**config.mk**
```make
export PLATFORM = asap7
export DESIGN_NAME = dbs
export DESIGN_NICKNAME = d
export VERILOG_FILES = /design/src/rtl/dbs.sv
export SDC_FILE = /design/constraint.sdc
export NUM_CORES = 1
export LEC_CHECK = 0
export ABC_AREA = 1
export BUFFER_PORTS_ARGS = -buffer_cell BUFx2_ASAP7_75t_R
export CAP_MARGIN = 20
export CORE_ASPECT_RATIO = 1.2
export CORE_MARGIN = 3
export CORE_UTILIZATION = 35
export CORNER = TC
export CTS_CLUSTER_DIAMETER = 5
export DETAILED_ROUTE_END_ITERATION = 10
export GPL_TIMING_DRIVEN = 0
export MAX_ROUTING_LAYER = M5
export PLACE_DENSITY = 0.66
export REMOVE_ABC_BUFFERS = 1
export SLEW_MARGIN = 20
export SYNTH_ARGS = -nofsm -noshare
export SYNTH_HDL_FRONTEND = slang
export SYNTH_SLANG_ARGS = --single-unit
```
**constraint.sdc**
```tcl
# times in ps, capacitances in fF
create_clock -name clock -period 360 [get_ports clock]
set_input_delay 54 -clock clock [delete_from_list [all_inputs] [get_ports clock]]
set_output_delay 54 -clock clock [all_outputs]
set_load 1 [all_outputs]
```
**src/rtl/dbs.sv**
```systemverilog
// Sequential restoring divider: 2W-bit dividend by W-bit divisor, one quotient bit per clock.
// Divide errors (zero divisor or quotient overflow) are reported on the accepting edge.
module dbs #(
  parameter int unsigned LARGURA = 8
) (
  input  logic                   clock,
  input  logic                   reset_n,
  input  logic                   start,
  input  logic [2*LARGURA-1:0]   dividendo,
  input  logic [LARGURA-1:0]     divisor,
  output logic [LARGURA-1:0]     quociente,
  output logic [LARGURA-1:0]     resto,
  output logic                   ocupado,
  output logic                   pronto,
  output logic                   erro
);

  localparam int unsigned W    = LARGURA;
  localparam int unsigned CntW = (W > 1) ? $clog2(W) : 1;

  typedef enum logic [0:0] {StRepouso, StCalcula} state_e;

  state_e          state_q;
  logic [CntW-1:0] cnt_q;
  logic [W:0]      r_q;
  logic [W-1:0]    q_q;
  logic [W-1:0]    d_q;
  logic [W-1:0]    quociente_q;
  logic [W-1:0]    resto_q;
  logic            ocupado_q;
  logic            pronto_q;
  logic            erro_q;

  logic [W:0]      r_sh;
  logic [W+1:0]    t;
  logic [W:0]      r_nxt;
  logic [W-1:0]    q_nxt;
  logic            div_err;
  logic            last;

  // One restoring step; R stays below D, so the shifted value fits in W+1 bits.
  always_comb begin
    r_sh    = {r_q[W-1:0], q_q[W-1]};
    t       = {1'b0, r_sh} - {2'b00, d_q};
    r_nxt   = t[W+1] ? r_sh : t[W:0];
    q_nxt   = {q_q[W-2:0], ~t[W+1]};
    div_err = (divisor == '0) || (dividendo[2*W-1:W] >= divisor);
    last    = (cnt_q == CntW'(W - 1));
  end

  always_ff @(posedge clock or negedge reset_n) begin
    if (!reset_n) begin
      state_q     <= StRepouso;
      cnt_q       <= '0;
      r_q         <= '0;
      q_q         <= '0;
      d_q         <= '0;
      quociente_q <= '0;
      resto_q     <= '0;
      ocupado_q   <= 1'b0;
      pronto_q    <= 1'b0;
      erro_q      <= 1'b0;
    end else begin
      case (state_q)
        StRepouso: begin
          if (start) begin
            if (div_err) begin
              quociente_q <= '1;
              resto_q     <= '0;
              erro_q      <= 1'b1;
              pronto_q    <= 1'b1;
            end else begin
              r_q       <= {1'b0, dividendo[2*W-1:W]};
              q_q       <= dividendo[W-1:0];
              d_q       <= divisor;
              cnt_q     <= '0;
              state_q   <= StCalcula;
              ocupado_q <= 1'b1;
              erro_q    <= 1'b0;
              pronto_q  <= 1'b0;
            end
          end else begin
            pronto_q <= 1'b0;
          end
        end
        StCalcula: begin
          r_q   <= r_nxt;
          q_q   <= q_nxt;
          cnt_q <= cnt_q + CntW'(1);
          if (last) begin
            quociente_q <= q_nxt;
            resto_q     <= r_nxt[W-1:0];
            pronto_q    <= 1'b1;
            erro_q      <= 1'b0;
            ocupado_q   <= 1'b0;
            cnt_q       <= '0;
            state_q     <= StRepouso;
          end
        end
        default: state_q <= StRepouso;
      endcase
    end
  end

  assign quociente = quociente_q;
  assign resto     = resto_q;
  assign ocupado   = ocupado_q;
  assign pronto    = pronto_q;
  assign erro      = erro_q;

endmodule

```
==> results of run 1 <==
-- per-layer routing --
layer | wire [µm] | vias up | global-route usage (%)
M1 | - | 1278 | -
M2 | 320 | 1695 | 7.29
M3 | 509 | 128 | 8.38
M4 | 96 | 33 | 1.93
M5 | 37 | 0 | 1.06
M6 | 0 | 0 | -
M7 | 0 | - | -
-- flip-flops by register name, indices dropped and copies added (netlist names) --
register   cells
d_q            8
q_q            8
quociente      8
r_q            8
resto          8
cnt_q          3
erro           1
ocupado        1
pronto         1
state_q        1
-- how the worst max path moves through the flow --
stage | to | cells past startpoint
after CTS | resto[0] | 10
final | resto[0] | 10
after floorplan | quociente[1] | 7
after global routing | resto[0] | 10
after global placement | quociente[5] | 7
after detailed placement | resto[0] | 10
-- metrics by stage --
step	setup slack, ps	cells	hold WS (ps)	power (mW)
finish	22.8	552	12.0	1.26
global route	6.61	552	9.56	1.34
CTS	3.96	552	10.1	1.28
detailed placement	-102	540	58.0	1.16
global placement	-314	535	58.0	1.14
floorplan	-216	398	32.8	1.03
-- layout make-up --
class,instances,area [µm²]
clock buffers,7,0.889
multi-input cells,238,25.6
tie cells,47,2.06
fillers,709,75.5
flip-flops and latches,47,17.8
inverters,66,3.05
well taps,92,2.68
repair buffers,54,4.42
clock inverters,1,0.0729
-- worst max-delay path, cell delays in order, from the launching register on --
cell	delay [ps]
DFFASRHQNx1	69
BUFx6f	31
INVx3	33
NOR2x1	32
NOR2x1	16
INVx1	18
AOI21x1	29
BUFx6f	30
BUFx6f	26
NOR2x1	15
AOI21x1	14
-- what timing repair did --
action / CTS / global route
setup buffers: 4 / 0
endpoints found under the setup margin: 28 / 4
hold buffers: 0 / 0
gates resized for setup: 1 / 1
pin swaps: 1 / 0
-- synth_stat cells, drive strengths merged, types with 2 or more instances --
cell type	number
AND2	3
AND3	8
AO21	14
AOI21	43
AOI22	2
BUF	11
DFFASRHQN	47
INV	66
MAJ	4
NAND2	38
NAND3	2
NOR2	52
OA21	3
OAI21	50
OR2	2
XNOR2	12
XOR2	2
-- power by group through the flow --
stage / clock, mW / sequential, mW / combinational [mW]
2_1_floorplan: 0 / 0.356 / 0.674
3_3_place_gp: 0 / 0.366 / 0.778
3_5_place_dp: 0 / 0.351 / 0.813
4_1_cts: 0.100 / 0.340 / 0.839
5_1_grt: 0.104 / 0.346 / 0.885
6_report: 0.0981 / 0.339 / 0.828
-- logic make-up after synthesis --
family | after synthesis
compound gates | 112
xor+xnor | 14
fa+ha+maj | 5
buf+inv | 77
flops | 47
other cells | 1
simple gates | 107
==> impl_results.html, run 1 <==
<table>
<tr><th>Metric</th><th>Value</th></tr>
<tr><th colspan="2">Run status</th></tr>
<tr><td>Run status</td><td>complete, no violations</td></tr>
<tr><th colspan="2">Min path</th></tr>
<tr><td>Hold Crit Start</td><td>divisor[2]</td></tr>
<tr><td>Instance count along the most critical hold path</td><td>3</td></tr>
<tr><td>Worst hold path class</td><td>in -&gt; reg</td></tr>
<tr><td>End point of the worst hold path</td><td>d_q[2]</td></tr>
<tr><th colspan="2">Power</th></tr>
<tr><td>Power Density</td><td>about 22000 mW/mm²</td></tr>
<tr><td>Proportion of total power due to net switching</td><td>47.9%</td></tr>
<tr><td>Worst vdd ir</td><td>around 5000 µV</td></tr>
<tr><td>Net switching power figure</td><td>between 0.6 and 0.7 mW</td></tr>
<tr><td>Internal Pwr Total</td><td>0.659 mW</td></tr>
<tr><td>Part of the power in the clock network</td><td>just under 8%</td></tr>
<tr><td>Sequential share of power</td><td>26.8%</td></tr>
<tr><td>Fraction of power consumed by combinational cells</td><td>65.4%</td></tr>
<tr><td>Cell leakage power</td><td>between 30 and 40 nW</td></tr>
<tr><th colspan="2">Logic synthesis</th></tr>
<tr><td>Simple-gate share of the synthesized area</td><td>between 20% and 30%</td></tr>
<tr><td>Gate count after technology mapping</td><td>between 300 and 400</td></tr>
<tr><td>Most used DFF post-synth</td><td>DFFASRHQNx1</td></tr>
<tr><td>Average size of a mapped cell</td><td>between 0.1 and 0.15 µm²</td></tr>
<tr><td>Leading area contributor after synthesis</td><td>DFFASRHQNx1</td></tr>
<tr><td>Fraction of the yosys area taken by sequential cells</td><td>between 30 and 40%</td></tr>
<tr><td>Cell area after technology mapping</td><td>roughly 48 µm²</td></tr>
<tr><td>YS warnings</td><td>1</td></tr>
<tr><td>Post-synth cell types</td><td>28</td></tr>
<tr><td>Post-synthesis share of cell area spent on full adders, half adders and majority gates</td><td>under 10%</td></tr>
<tr><td>Top cell type's share of synthesized area</td><td>between 30% and 40%</td></tr>
<tr><td>Post-synthesis register bit count</td><td>47</td></tr>
<tr><td>Dominant combinational cell family by area after synthesis</td><td>compound AO/OA/AOI/OAI gates</td></tr>
<tr><td>Synthesized-area fraction occupied by ao, oa, aoi and oai cells</td><td>between 20% and 30%</td></tr>
<tr><td>Largest cells by area after synthesis</td><td>DFFASRHQNx1, OAI21x1, AOI21x1, NOR2x1, NAND2x1</td></tr>
<tr><td>Share of synthesized registers carrying an async set or reset</td><td>100%</td></tr>
<tr><td>Fraction of synthesized cell area in xor and xnor cells</td><td>under 10%</td></tr>
<tr><th colspan="2">Worst setup path</th></tr>
<tr><td>Worst-path fanout max</td><td>17</td></tr>
<tr><td>Reg2reg start</td><td>state_q</td></tr>
<tr><td>Reg2Reg Capture Point</td><td>resto[0]</td></tr>
<tr><td>Startpoint of the worst setup timing path</td><td>state_q</td></tr>
<tr><td>Worst Setup End Kind</td><td>register</td></tr>
<tr><td>Worst r2r path cells</td><td>10</td></tr>
<tr><td>Start-to-end type of the worst setup path</td><td>reg -&gt; reg</td></tr>
<tr><td>Crit path arrival time</td><td>between 300 and 400 ps</td></tr>
<tr><td>FF-to-FF setup slack</td><td>between 20 and 25 ps</td></tr>
<tr><td>Required time of the critical path</td><td>roughly 400 ps</td></tr>
<tr><td>CP startpoint kind</td><td>register</td></tr>
<tr><th colspan="2">Routing</th></tr>
<tr><td>Vias per cell</td><td>about 5.7</td></tr>
<tr><td>Routed length per placed instance</td><td>roughly 1.7 µm</td></tr>
<tr><td>Via count</td><td>approximately 3100</td></tr>
<tr><td>Post-detailed-route count of antenna-violating nets</td><td>0</td></tr>
<tr><td>DRC viols</td><td>0</td></tr>
<tr><td>First-pass iteration count of the detailed router</td><td>2</td></tr>
<tr><td>DR iter-0 viols</td><td>69</td></tr>
<tr><td>Final Routed Wirelength</td><td>roughly 960 µm</td></tr>
<tr><th colspan="2">Global route</th></tr>
<tr><td>Pin count of the biggest net entering global routing</td><td>48</td></tr>
<tr><td>Total Routing Usage GR</td><td>roughly 5.0%</td></tr>
<tr><td>Leftover overflow at the end of global routing</td><td>0</td></tr>
<tr><td>Vias in the first global route</td><td>~3000</td></tr>
<tr><td>Global-route wire length before repair</td><td>1570 µm</td></tr>
<tr><th colspan="2">Die</th></tr>
<tr><td>Initial cell density of the core</td><td>a little over a third</td></tr>
<tr><td>CORE AREA</td><td>approximately 130 µm²</td></tr>
<tr><td>Width of the chip</td><td>around 17 µm</td></tr>
<tr><td>DIE HEIGHT</td><td>18.8 µm</td></tr>
<tr><td>Count of pins on the block boundary</td><td>46</td></tr>
<tr><td>Row Count</td><td>46</td></tr>
<tr><td>Die Footprint</td><td>approximately 310 µm²</td></tr>
<tr><th colspan="2">Final layout</th></tr>
<tr><td>Post-synthesis to final-layout area growth</td><td>18.5%</td></tr>
<tr><td>Most frequent standard cell in the layout excluding fill and tap cells</td><td>INVx1</td></tr>
<tr><td>Commonest cells after routing, fill and taps aside</td><td>INVx1, NOR2x1, OAI21x1</td></tr>
<tr><td>Net count of the finished layout</td><td>around 500</td></tr>
<tr><td>Final cell area excluding filler cells</td><td>roughly 57 µm²</td></tr>
<tr><td>Proportion of layout cells with a drive suffix above 1</td><td>between 20% and 30%</td></tr>
<tr><td>Utilization after layout</td><td>42.8%</td></tr>
<tr><td>Ant diodes</td><td>0</td></tr>
<tr><th colspan="2">Timing</th></tr>
<tr><td>Unrepaired setup endpoints after global routing</td><td>no</td></tr>
<tr><td>Pin slew with the least headroom to its limit</td><td>between 200 and 250 ps</td></tr>
<tr><td>Total count of hold-check failures in the final report</td><td>0</td></tr>
<tr><td>Final Setup Violations</td><td>0</td></tr>
<tr><td>Rel. slew slack</td><td>31.1%</td></tr>
<tr><td>Post-route minimum period</td><td>around 340 ps</td></tr>
<tr><td>Timing-limited maximum frequency</td><td>just under 3000 MHz</td></tr>
<tr><td>Setup TNS</td><td>0 ps</td></tr>
<tr><td>Final-report max-slew violation count</td><td>0</td></tr>
<tr><td>Part of the cycle the worst path needs</td><td>93.7%</td></tr>
<tr><td>Clk_skew</td><td>between 4 and 5 ps</td></tr>
<tr><th colspan="2">Clocking</th></tr>
<tr><td>Clock buffer depth</td><td>2</td></tr>
<tr><td>CTS clock-pin slew for the worst setup and hold paths</td><td>around 28 ps</td></tr>
<tr><td>Clk root buf</td><td>BUFx4</td></tr>
<tr><td>Clock insertion delay at the later pin of the skew report</td><td>a little under 60 ps</td></tr>
<tr><td>Number of clock sinks</td><td>47</td></tr>
<tr><td>CTS tree</td><td>built</td></tr>
<tr><td># H-tree levels</td><td>2</td></tr>
<tr><td>Clock buffers created by TritonCTS</td><td>5</td></tr>
<tr><th colspan="2">Placement</th></tr>
<tr><td>Buffers on Ports</td><td>45</td></tr>
<tr><td>Half-perimeter wire length after placement</td><td>between 800 and 900 µm</td></tr>
<tr><td>Cell area after placement</td><td>around 55 µm²</td></tr>
<tr><td>Final Wtd Congestion</td><td>slightly below 0.6</td></tr>
<tr><th colspan="2">Run</th></tr>
<tr><td>Maximum Capacitance Violations</td><td>0</td></tr>
</table>
(Power assumes the default switching activity.)
==> run 2, diff against run 1 <==
CORE_UTILIZATION = 59   (was 35)
PLACE_DENSITY = 0.81   (was 0.66)
==> impl_results.html, run 2 (same netlist as run 1, synthesis figures left out) <==
<table>
<tr><th>Metric</th><th>Value</th></tr>
<tr><th colspan="2">Run status</th></tr>
<tr><td>Run status</td><td>complete, no violations (unchanged)</td></tr>
<tr><th colspan="2">Min path</th></tr>
<tr><td>Worst hold path class</td><td>in -&gt; reg (unchanged)</td></tr>
<tr><td>Instance count along the most critical hold path</td><td>3 (unchanged)</td></tr>
<tr><td>Hold Crit Start</td><td>divisor[2] (unchanged)</td></tr>
<tr><th colspan="2">Timing</th></tr>
<tr><td>Setup TNS</td><td>0 ps (unchanged)</td></tr>
<tr><td>Least setup slack across all paths after layout</td><td>13.3 ps (was 22.8 ps)</td></tr>
<tr><td>Pin slew with the least headroom to its limit</td><td>217 ps (was 221 ps)</td></tr>
<tr><td>Final-report max-slew violation count</td><td>0 (unchanged)</td></tr>
<tr><td>Final Setup Violations</td><td>0 (unchanged)</td></tr>
<tr><td>Part of the cycle the worst path needs</td><td>96.3% (was 93.7%)</td></tr>
<tr><td>Worst hold slack</td><td>4.70 ps (was 12.0 ps)</td></tr>
<tr><td>Timing-limited maximum frequency</td><td>2880 MHz (was 2970 MHz)</td></tr>
<tr><td>Post-route minimum period</td><td>347 ps (was 337 ps)</td></tr>
<tr><td>Rel. slew slack</td><td>32.2% (was 31.1%)</td></tr>
<tr><td>Clk_skew</td><td>6.44 ps (was 4.30 ps)</td></tr>
<tr><td>Total count of hold-check failures in the final report</td><td>0 (unchanged)</td></tr>
<tr><th colspan="2">Power</th></tr>
<tr><td>Power Density</td><td>22300 mW/mm² (about the same)</td></tr>
<tr><td>Cell leakage power</td><td>34.8 nW (was 35.0 nW)</td></tr>
<tr><td>Worst vdd ir</td><td>4980 µV (about the same)</td></tr>
<tr><th colspan="2">Clocking</th></tr>
<tr><td>Clock insertion delay at the later pin of the skew report</td><td>58 ps (about the same)</td></tr>
<tr><td>CTS clock-pin slew for the worst setup and hold paths</td><td>48 ps (was 28 ps)</td></tr>
<tr><td>Clock buffers created by TritonCTS</td><td>5 (unchanged)</td></tr>
<tr><td># H-tree levels</td><td>2 (unchanged)</td></tr>
<tr><td>Clk root buf</td><td>BUFx2 (was BUFx4)</td></tr>
<tr><td>CTS tree</td><td>built (unchanged)</td></tr>
<tr><td>Number of clock sinks</td><td>47 (unchanged)</td></tr>
<tr><td>Clock buffer depth</td><td>2 (unchanged)</td></tr>
<tr><th colspan="2">Routing</th></tr>
<tr><td>Post-detailed-route count of antenna-violating nets</td><td>0 (unchanged)</td></tr>
<tr><td>First-pass iteration count of the detailed router</td><td>2 (unchanged)</td></tr>
<tr><td>DRC viols</td><td>0 (unchanged)</td></tr>
<tr><td>DR iter-0 viols</td><td>39 (was 69)</td></tr>
<tr><td>Via count</td><td>3174 (was 3134)</td></tr>
<tr><td>Final Routed Wirelength</td><td>924 µm (was 964 µm)</td></tr>
<tr><td>Vias per cell</td><td>5.95 (was 5.68)</td></tr>
<tr><td>Routed length per placed instance</td><td>1.73 µm (was 1.75 µm)</td></tr>
<tr><th colspan="2">Worst setup path</th></tr>
<tr><td>Crit path arrival time</td><td>388 ps (was 378 ps)</td></tr>
<tr><td>Required time of the critical path</td><td>401 ps (about the same)</td></tr>
<tr><td>Worst r2r path cells</td><td>10 (unchanged)</td></tr>
<tr><td>Startpoint of the worst setup timing path</td><td>state_q (unchanged)</td></tr>
<tr><td>CP startpoint kind</td><td>register (unchanged)</td></tr>
<tr><td>Worst-path fanout max</td><td>17 (unchanged)</td></tr>
<tr><td>Start-to-end type of the worst setup path</td><td>reg -&gt; reg (unchanged)</td></tr>
<tr><td>FF-to-FF setup slack</td><td>13 ps (was 23 ps)</td></tr>
<tr><td>Reg2reg start</td><td>state_q (unchanged)</td></tr>
<tr><td>Worst Setup End Kind</td><td>register (unchanged)</td></tr>
<tr><th colspan="2">Final layout</th></tr>
<tr><td>Most frequent standard cell in the layout excluding fill and tap cells</td><td>INVx1 (unchanged)</td></tr>
<tr><td>Ant diodes</td><td>0 (unchanged)</td></tr>
<tr><td>Area occupied by multi-input gates</td><td>25.6 µm² (unchanged)</td></tr>
<tr><td># fillers</td><td>434 (was 709)</td></tr>
<tr><td>Proportion of layout cells with a drive suffix above 1</td><td>22.5% (was 22.0%)</td></tr>
<tr><td>Total area of sequential cells</td><td>17.8 µm² (unchanged)</td></tr>
<tr><td>Post-synthesis to final-layout area growth</td><td>17.0% (was 18.5%)</td></tr>
<tr><td>Commonest cells after routing, fill and taps aside</td><td>INVx1, NOR2x1, OAI21x1, BUFx2 (was INVx1, NOR2x1, OAI21x1)</td></tr>
<tr><td>Net count of the finished layout</td><td>490 (was 487)</td></tr>
<tr><th colspan="2">Global route</th></tr>
<tr><td>Global-route wire length before repair</td><td>1500 µm (was 1570 µm)</td></tr>
<tr><td>Pin count of the biggest net entering global routing</td><td>48 (unchanged)</td></tr>
<tr><td>Leftover overflow at the end of global routing</td><td>0 (unchanged)</td></tr>
<tr><td>Vias in the first global route</td><td>3051 (was 3024)</td></tr>
<tr><td>Total Routing Usage GR</td><td>6.74% (was 5.02%)</td></tr>
<tr><th colspan="2">Die</th></tr>
<tr><td>Count of pins on the block boundary</td><td>46 (unchanged)</td></tr>
<tr><td>CORE AREA</td><td>77.1 µm² (was 132 µm²)</td></tr>
<tr><td>Die Footprint</td><td>225 µm² (was 313 µm²)</td></tr>
<tr><td>Width of the chip</td><td>14.2 µm (was 16.7 µm)</td></tr>
<tr><td>Row Count</td><td>35 (was 46)</td></tr>
<tr><td>DIE HEIGHT</td><td>15.9 µm (was 18.8 µm)</td></tr>
<tr><td>Initial cell density of the core</td><td>62.0% (was 36.2%)</td></tr>
<tr><th colspan="2">Placement</th></tr>
<tr><td>Final Wtd Congestion</td><td>0.606 (was 0.578)</td></tr>
<tr><td>Worst Setup Slack post-DPL</td><td>-107 ps (was -102 ps)</td></tr>
<tr><td>Half-perimeter wire length after placement</td><td>769 µm (was 813 µm)</td></tr>
<tr><td>Buffers on Ports</td><td>45 (unchanged)</td></tr>
<tr><th colspan="2">Run</th></tr>
<tr><td>Maximum Capacitance Violations</td><td>0 (unchanged)</td></tr>
</table>
run 2: what timing repair did:
item                                    CTS  global route
hold buffers                              0             0
setup buffers                             5             2
gates resized for setup                   2             1
pin swaps                                 1             0
endpoints found under the setup margin   28            16
run 2: final cells by class:
class	count	share of cell area (%)
multi-input cells	238	45.9
flip-flops and latches	47	31.9
repair buffers	57	8.37
inverters	66	5.48
tie cells	47	3.68
well taps	70	3.65
clock buffers	5	0.652
clock inverters	3	0.417
run 2: stage by stage:
| stage | total power, mW | instances | cell area [µm²] | util, % |
|---|---|---|---|---|
| after floorplan | 1.03 | 398 | 48.5 | - |
| after global placement | 1.14 | 513 | 53.8 | 69.9 |
| after detailed placement | 1.16 | 518 | 54.6 | 70.8 |
| after CTS | 1.25 | 531 | 55.7 | 72.3 |
| after global routing | 1.31 | 533 | 55.9 | 72.5 |
| final | 1.25 | 533 | 55.9 | 72.5 |
run 2: path summary, 6_finish.rpt:
check | endpoint
worst max-delay path | quociente[2]
min in group asynchronous | resto[4]
worst max register to register | quociente[2]
max in group asynchronous | cnt_q[0]
worst min register to register | ocupado
worst min-delay path | d_q[2]
run 2: per-layer routing:
layer	part of all wire, %	global-route usage [%]	vias up	wire (µm)
M2	29	9.34	1698	267
M5	5.5	1.82	0	51
M4	14	3.09	35	126
M3	52	10.9	156	478
M1	-	-	1285	-
M6	0	-	0	0
M7	0	-	-	0
run 2: power breakdown:
part	switching (mW)	total, mW	internal [mW]	leakage (nW)
Combinational	0.491	0.839	0.348	25.7
Sequential	0.0687	0.337	0.268	8.42
Clock	0.0534	0.0715	0.0180	0.597
Total	0.613	1.25	0.634	34.8
run 2: worst max-delay path, cell delays in order (launching register included):
cell and delay, ps:
DFFASRHQNx1 73, BUFx6f 31, BUFx6f 27, INVx4 28
NOR2x1 30, NOR2x1 16, INVx1 19, AOI21x1 31
BUFx6f 29, INVx2 21, AOI21x1 16
==> run 3, diff against run 2 <==
PLACE_DENSITY = 0.82   (was 0.81)
==> impl_results.html, run 3 (same netlist as run 1, synthesis figures left out) <==
<table>
<tr><th>Metric</th><th>Value</th></tr>
<tr><th colspan="2">Worst setup path</th></tr>
<tr><td>Max stage delay cell, worst path</td><td>DFFASRHQNx1 (unchanged)</td></tr>
<tr><td>Critical-path cell list</td><td>INVx1, NOR2x1, NOR2x1, NAND2x1, INVx2, AOI21x1, OAI21x1, BUFx6f, NAND2x1, AO21x1, AOI21x1 (was BUFx6f, BUFx6f, INVx4, NOR2x1, NOR2x1, INVx1, AOI21x1, BUFx6f, INVx2, AOI21x1)</td></tr>
<tr><td>Reg2Reg Capture Point</td><td>r_q[1] (was quociente[2])</td></tr>
<tr><td>CP startpoint kind</td><td>register (unchanged)</td></tr>
<tr><td>Worst Setup End Kind</td><td>register (unchanged)</td></tr>
<tr><td>Worst r2r path cells</td><td>11 (was 10)</td></tr>
<tr><td>Reg2reg start</td><td>r_q[2] (was state_q)</td></tr>
<tr><td>Start-to-end type of the worst setup path</td><td>reg -&gt; reg (unchanged)</td></tr>
<tr><td>FF-to-FF setup slack</td><td>16 ps (was 13 ps)</td></tr>
<tr><td>Worst-path fanout max</td><td>6 (was 17)</td></tr>
<tr><td>Largest incremental delay on the critical path</td><td>80 ps (was 73 ps)</td></tr>
<tr><td>Crit path arrival time</td><td>386 ps (was 388 ps)</td></tr>
<tr><td>Required time of the critical path</td><td>403 ps (was 401 ps)</td></tr>
<tr><th colspan="2">Timing</th></tr>
<tr><td>Setup TNS</td><td>0 ps (unchanged)</td></tr>
<tr><td>Clk_skew</td><td>5.21 ps (was 6.44 ps)</td></tr>
<tr><td>Total count of hold-check failures in the final report</td><td>0 (unchanged)</td></tr>
<tr><td>Timing-limited maximum frequency</td><td>2910 MHz (was 2880 MHz)</td></tr>
<tr><td>Final Setup Violations</td><td>0 (unchanged)</td></tr>
<tr><td>Rel. slew slack</td><td>34.7% (was 32.2%)</td></tr>
<tr><td>Pin slew with the least headroom to its limit</td><td>209 ps (was 217 ps)</td></tr>
<tr><td>Unrepaired setup endpoints after global routing</td><td>no</td></tr>
<tr><td>Final-report max-slew violation count</td><td>0 (unchanged)</td></tr>
<tr><td>Part of the cycle the worst path needs</td><td>95.4% (was 96.3%)</td></tr>
<tr><td>Post-route minimum period</td><td>344 ps (was 347 ps)</td></tr>
<tr><th colspan="2">Routing</th></tr>
<tr><td>Final Routed Wirelength</td><td>923 µm (was 924 µm)</td></tr>
<tr><td>DR iter-0 viols</td><td>69 (was 39)</td></tr>
<tr><td>First-pass iteration count of the detailed router</td><td>2 (unchanged)</td></tr>
<tr><td>Via count</td><td>3279 (was 3174)</td></tr>
<tr><td>Vias per cell</td><td>6.13 (was 5.95)</td></tr>
<tr><td>Post-detailed-route count of antenna-violating nets</td><td>0 (unchanged)</td></tr>
<tr><td>DRC viols</td><td>0 (unchanged)</td></tr>
<tr><td>Routed length per placed instance</td><td>1.73 µm (about the same)</td></tr>
<tr><th colspan="2">Final layout</th></tr>
<tr><td># fillers</td><td>406 (was 434)</td></tr>
<tr><td>Net count of the finished layout</td><td>493 (was 490)</td></tr>
<tr><td>Post-synthesis to final-layout area growth</td><td>18.0% (was 17.0%)</td></tr>
<tr><td>Commonest cells after routing, fill and taps aside</td><td>INVx1, NOR2x1, OAI21x1, BUFx2 (unchanged)</td></tr>
<tr><td>Proportion of layout cells with a drive suffix above 1</td><td>23.0% (was 22.5%)</td></tr>
<tr><td>Ant diodes</td><td>0 (unchanged)</td></tr>
<tr><td>Most frequent standard cell in the layout excluding fill and tap cells</td><td>INVx1 (unchanged)</td></tr>
<tr><td>Fin cells</td><td>535 (was 533)</td></tr>
<tr><th colspan="2">Die</th></tr>
<tr><td>Initial cell density of the core</td><td>62.0% (unchanged)</td></tr>
<tr><td>Count of pins on the block boundary</td><td>46 (unchanged)</td></tr>
<tr><td>DIE HEIGHT</td><td>15.9 µm (unchanged)</td></tr>
<tr><td>Width of the chip</td><td>14.2 µm (unchanged)</td></tr>
<tr><td>CORE AREA</td><td>77.1 µm² (unchanged)</td></tr>
<tr><td>Row Count</td><td>35 (unchanged)</td></tr>
<tr><td>Die Footprint</td><td>225 µm² (unchanged)</td></tr>
<tr><th colspan="2">Global route</th></tr>
<tr><td>Global-route wire length before repair</td><td>1500 µm (about the same)</td></tr>
<tr><td>Pin count of the biggest net entering global routing</td><td>48 (unchanged)</td></tr>
<tr><td>Total Routing Usage GR</td><td>6.67% (was 6.74%)</td></tr>
<tr><td>Vias in the first global route</td><td>3093 (was 3051)</td></tr>
<tr><td>Leftover overflow at the end of global routing</td><td>0 (unchanged)</td></tr>
<tr><th colspan="2">Clocking</th></tr>
<tr><td># H-tree levels</td><td>2 (unchanged)</td></tr>
<tr><td>Clock buffers created by TritonCTS</td><td>5 (unchanged)</td></tr>
<tr><td>CTS clock-pin slew for the worst setup and hold paths</td><td>42 ps (was 48 ps)</td></tr>
<tr><td>Clock insertion delay at the later pin of the skew report</td><td>57 ps (was 58 ps)</td></tr>
<tr><td>Clock buffer depth</td><td>2 (unchanged)</td></tr>
<tr><td>Clk root buf</td><td>BUFx2 (unchanged)</td></tr>
<tr><td>Post-cts hold buffer count</td><td>0 (unchanged)</td></tr>
<tr><td>Number of clock sinks</td><td>47 (unchanged)</td></tr>
<tr><td>CTS tree</td><td>built (unchanged)</td></tr>
<tr><th colspan="2">Min path</th></tr>
<tr><td>End point of the worst hold path</td><td>d_q[2] (unchanged)</td></tr>
<tr><td>Instance count along the most critical hold path</td><td>3 (unchanged)</td></tr>
<tr><td>Worst hold path class</td><td>in -&gt; reg (unchanged)</td></tr>
<tr><td>Hold Crit Start</td><td>divisor[2] (unchanged)</td></tr>
<tr><th colspan="2">Power</th></tr>
<tr><td>Internal Pwr Total</td><td>0.659 mW (was 0.634 mW)</td></tr>
<tr><td>Fraction of power consumed by combinational cells</td><td>67.0% (was 67.3%)</td></tr>
<tr><td>Proportion of total power due to net switching</td><td>48.2% (was 49.1%)</td></tr>
<tr><td>Worst vdd ir</td><td>5610 µV (was 4980 µV)</td></tr>
<tr><td>Net switching power figure</td><td>0.614 mW (was 0.613 mW)</td></tr>
<tr><td>Part of the power in the clock network</td><td>6.6% (was 5.7%)</td></tr>
<tr><td>Sequential share of power</td><td>26.4% (was 27.0%)</td></tr>
<tr><td>Cell leakage power</td><td>35.4 nW (was 34.8 nW)</td></tr>
<tr><td>Power Density</td><td>22600 mW/mm² (was 22300 mW/mm²)</td></tr>
<tr><th colspan="2">Placement</th></tr>
<tr><td>Placed insts</td><td>518 (unchanged)</td></tr>
<tr><td>Final Wtd Congestion</td><td>0.613 (was 0.606)</td></tr>
<tr><td>Half-perimeter wire length after placement</td><td>761 µm (was 769 µm)</td></tr>
<tr><td>Buffers on Ports</td><td>45 (unchanged)</td></tr>
<tr><th colspan="2">Run</th></tr>
<tr><td>Maximum Capacitance Violations</td><td>0 (unchanged)</td></tr>
<tr><th colspan="2">Run status</th></tr>
<tr><td>Run status</td><td>complete, no violations (unchanged)</td></tr>
</table>
-- run 3: power groups by stage --
stage | registers, mW | logic (mW) | clock network (mW)
after floorplan | 0.356 | 0.674 | 0
after CTS | 0.339 | 0.847 | 0.0839
final | 0.337 | 0.853 | 0.0837
after global routing | 0.342 | 0.900 | 0.0880
after detailed placement | 0.349 | 0.812 | 0
after global placement | 0.365 | 0.773 | 0
-- run 3: repair_timing --
item | in CTS | in global routing
setup buffers | 7 | 3
pin swaps | 1 | 0
endpoints found under the setup margin | 28 | 15
gates resized for setup | 2 | 2
-- run 3: worst max-delay path by stage --
stage	start	to	cells past startpoint
floorplan	state_q	quociente[1]	7
global placement	state_q	quociente[6]	7
detailed placement	state_q	quociente[2]	10
CTS	state_q	quociente[6]	10
global route	r_q[2]	r_q[1]	11
finish	r_q[2]	r_q[1]	11
-- run 3: layout make-up --
cell class | instances | area (µm²) | share of cell area [%]
tie cells | 47 | 2.06 | 3.65
clock buffers | 7 | 0.744 | 1.32
well taps | 70 | 2.04 | 3.62
inverters | 66 | 3.06 | 5.43
multi-input cells | 238 | 25.7 | 45.6
repair buffers | 60 | 4.94 | 8.77
flip-flops and latches | 47 | 17.8 | 31.6
-- run 3: critical path: cells and delay by family (launching register included) --
| family | cells | cell delay, ps |
|---|---|---|
| AO/OA/AOI/OAI | 4 | 90 |
| buffers and inverters | 3 | 79 |
| flip-flops | 1 | 80 |
| AND/OR/NAND/NOR | 4 | 77 |
-- run 3: stage by stage --
step	total power [mW]	util [%]	instance area, µm²	hold WS, ps	setup WS (ps)
CTS	1.27	72.7	56.0	8.05	7.38
global placement	1.14	69.9	53.8	57.1	-319
floorplan	1.03	-	48.5	32.8	-216
global route	1.33	73.1	56.4	7.00	3.82
finish	1.27	73.1	56.4	8.75	16.4
detailed placement	1.16	70.8	54.6	57.2	-120
-- run 3: metal layers --
layer	GRT usage, %	wire length, µm	up-vias
M4	3.32	133	35
M1	-	-	1291
M2	9.38	279	1785
M7	-	0	-
M6	-	0	0
M5	1.81	47	0
M3	10.5	462	168
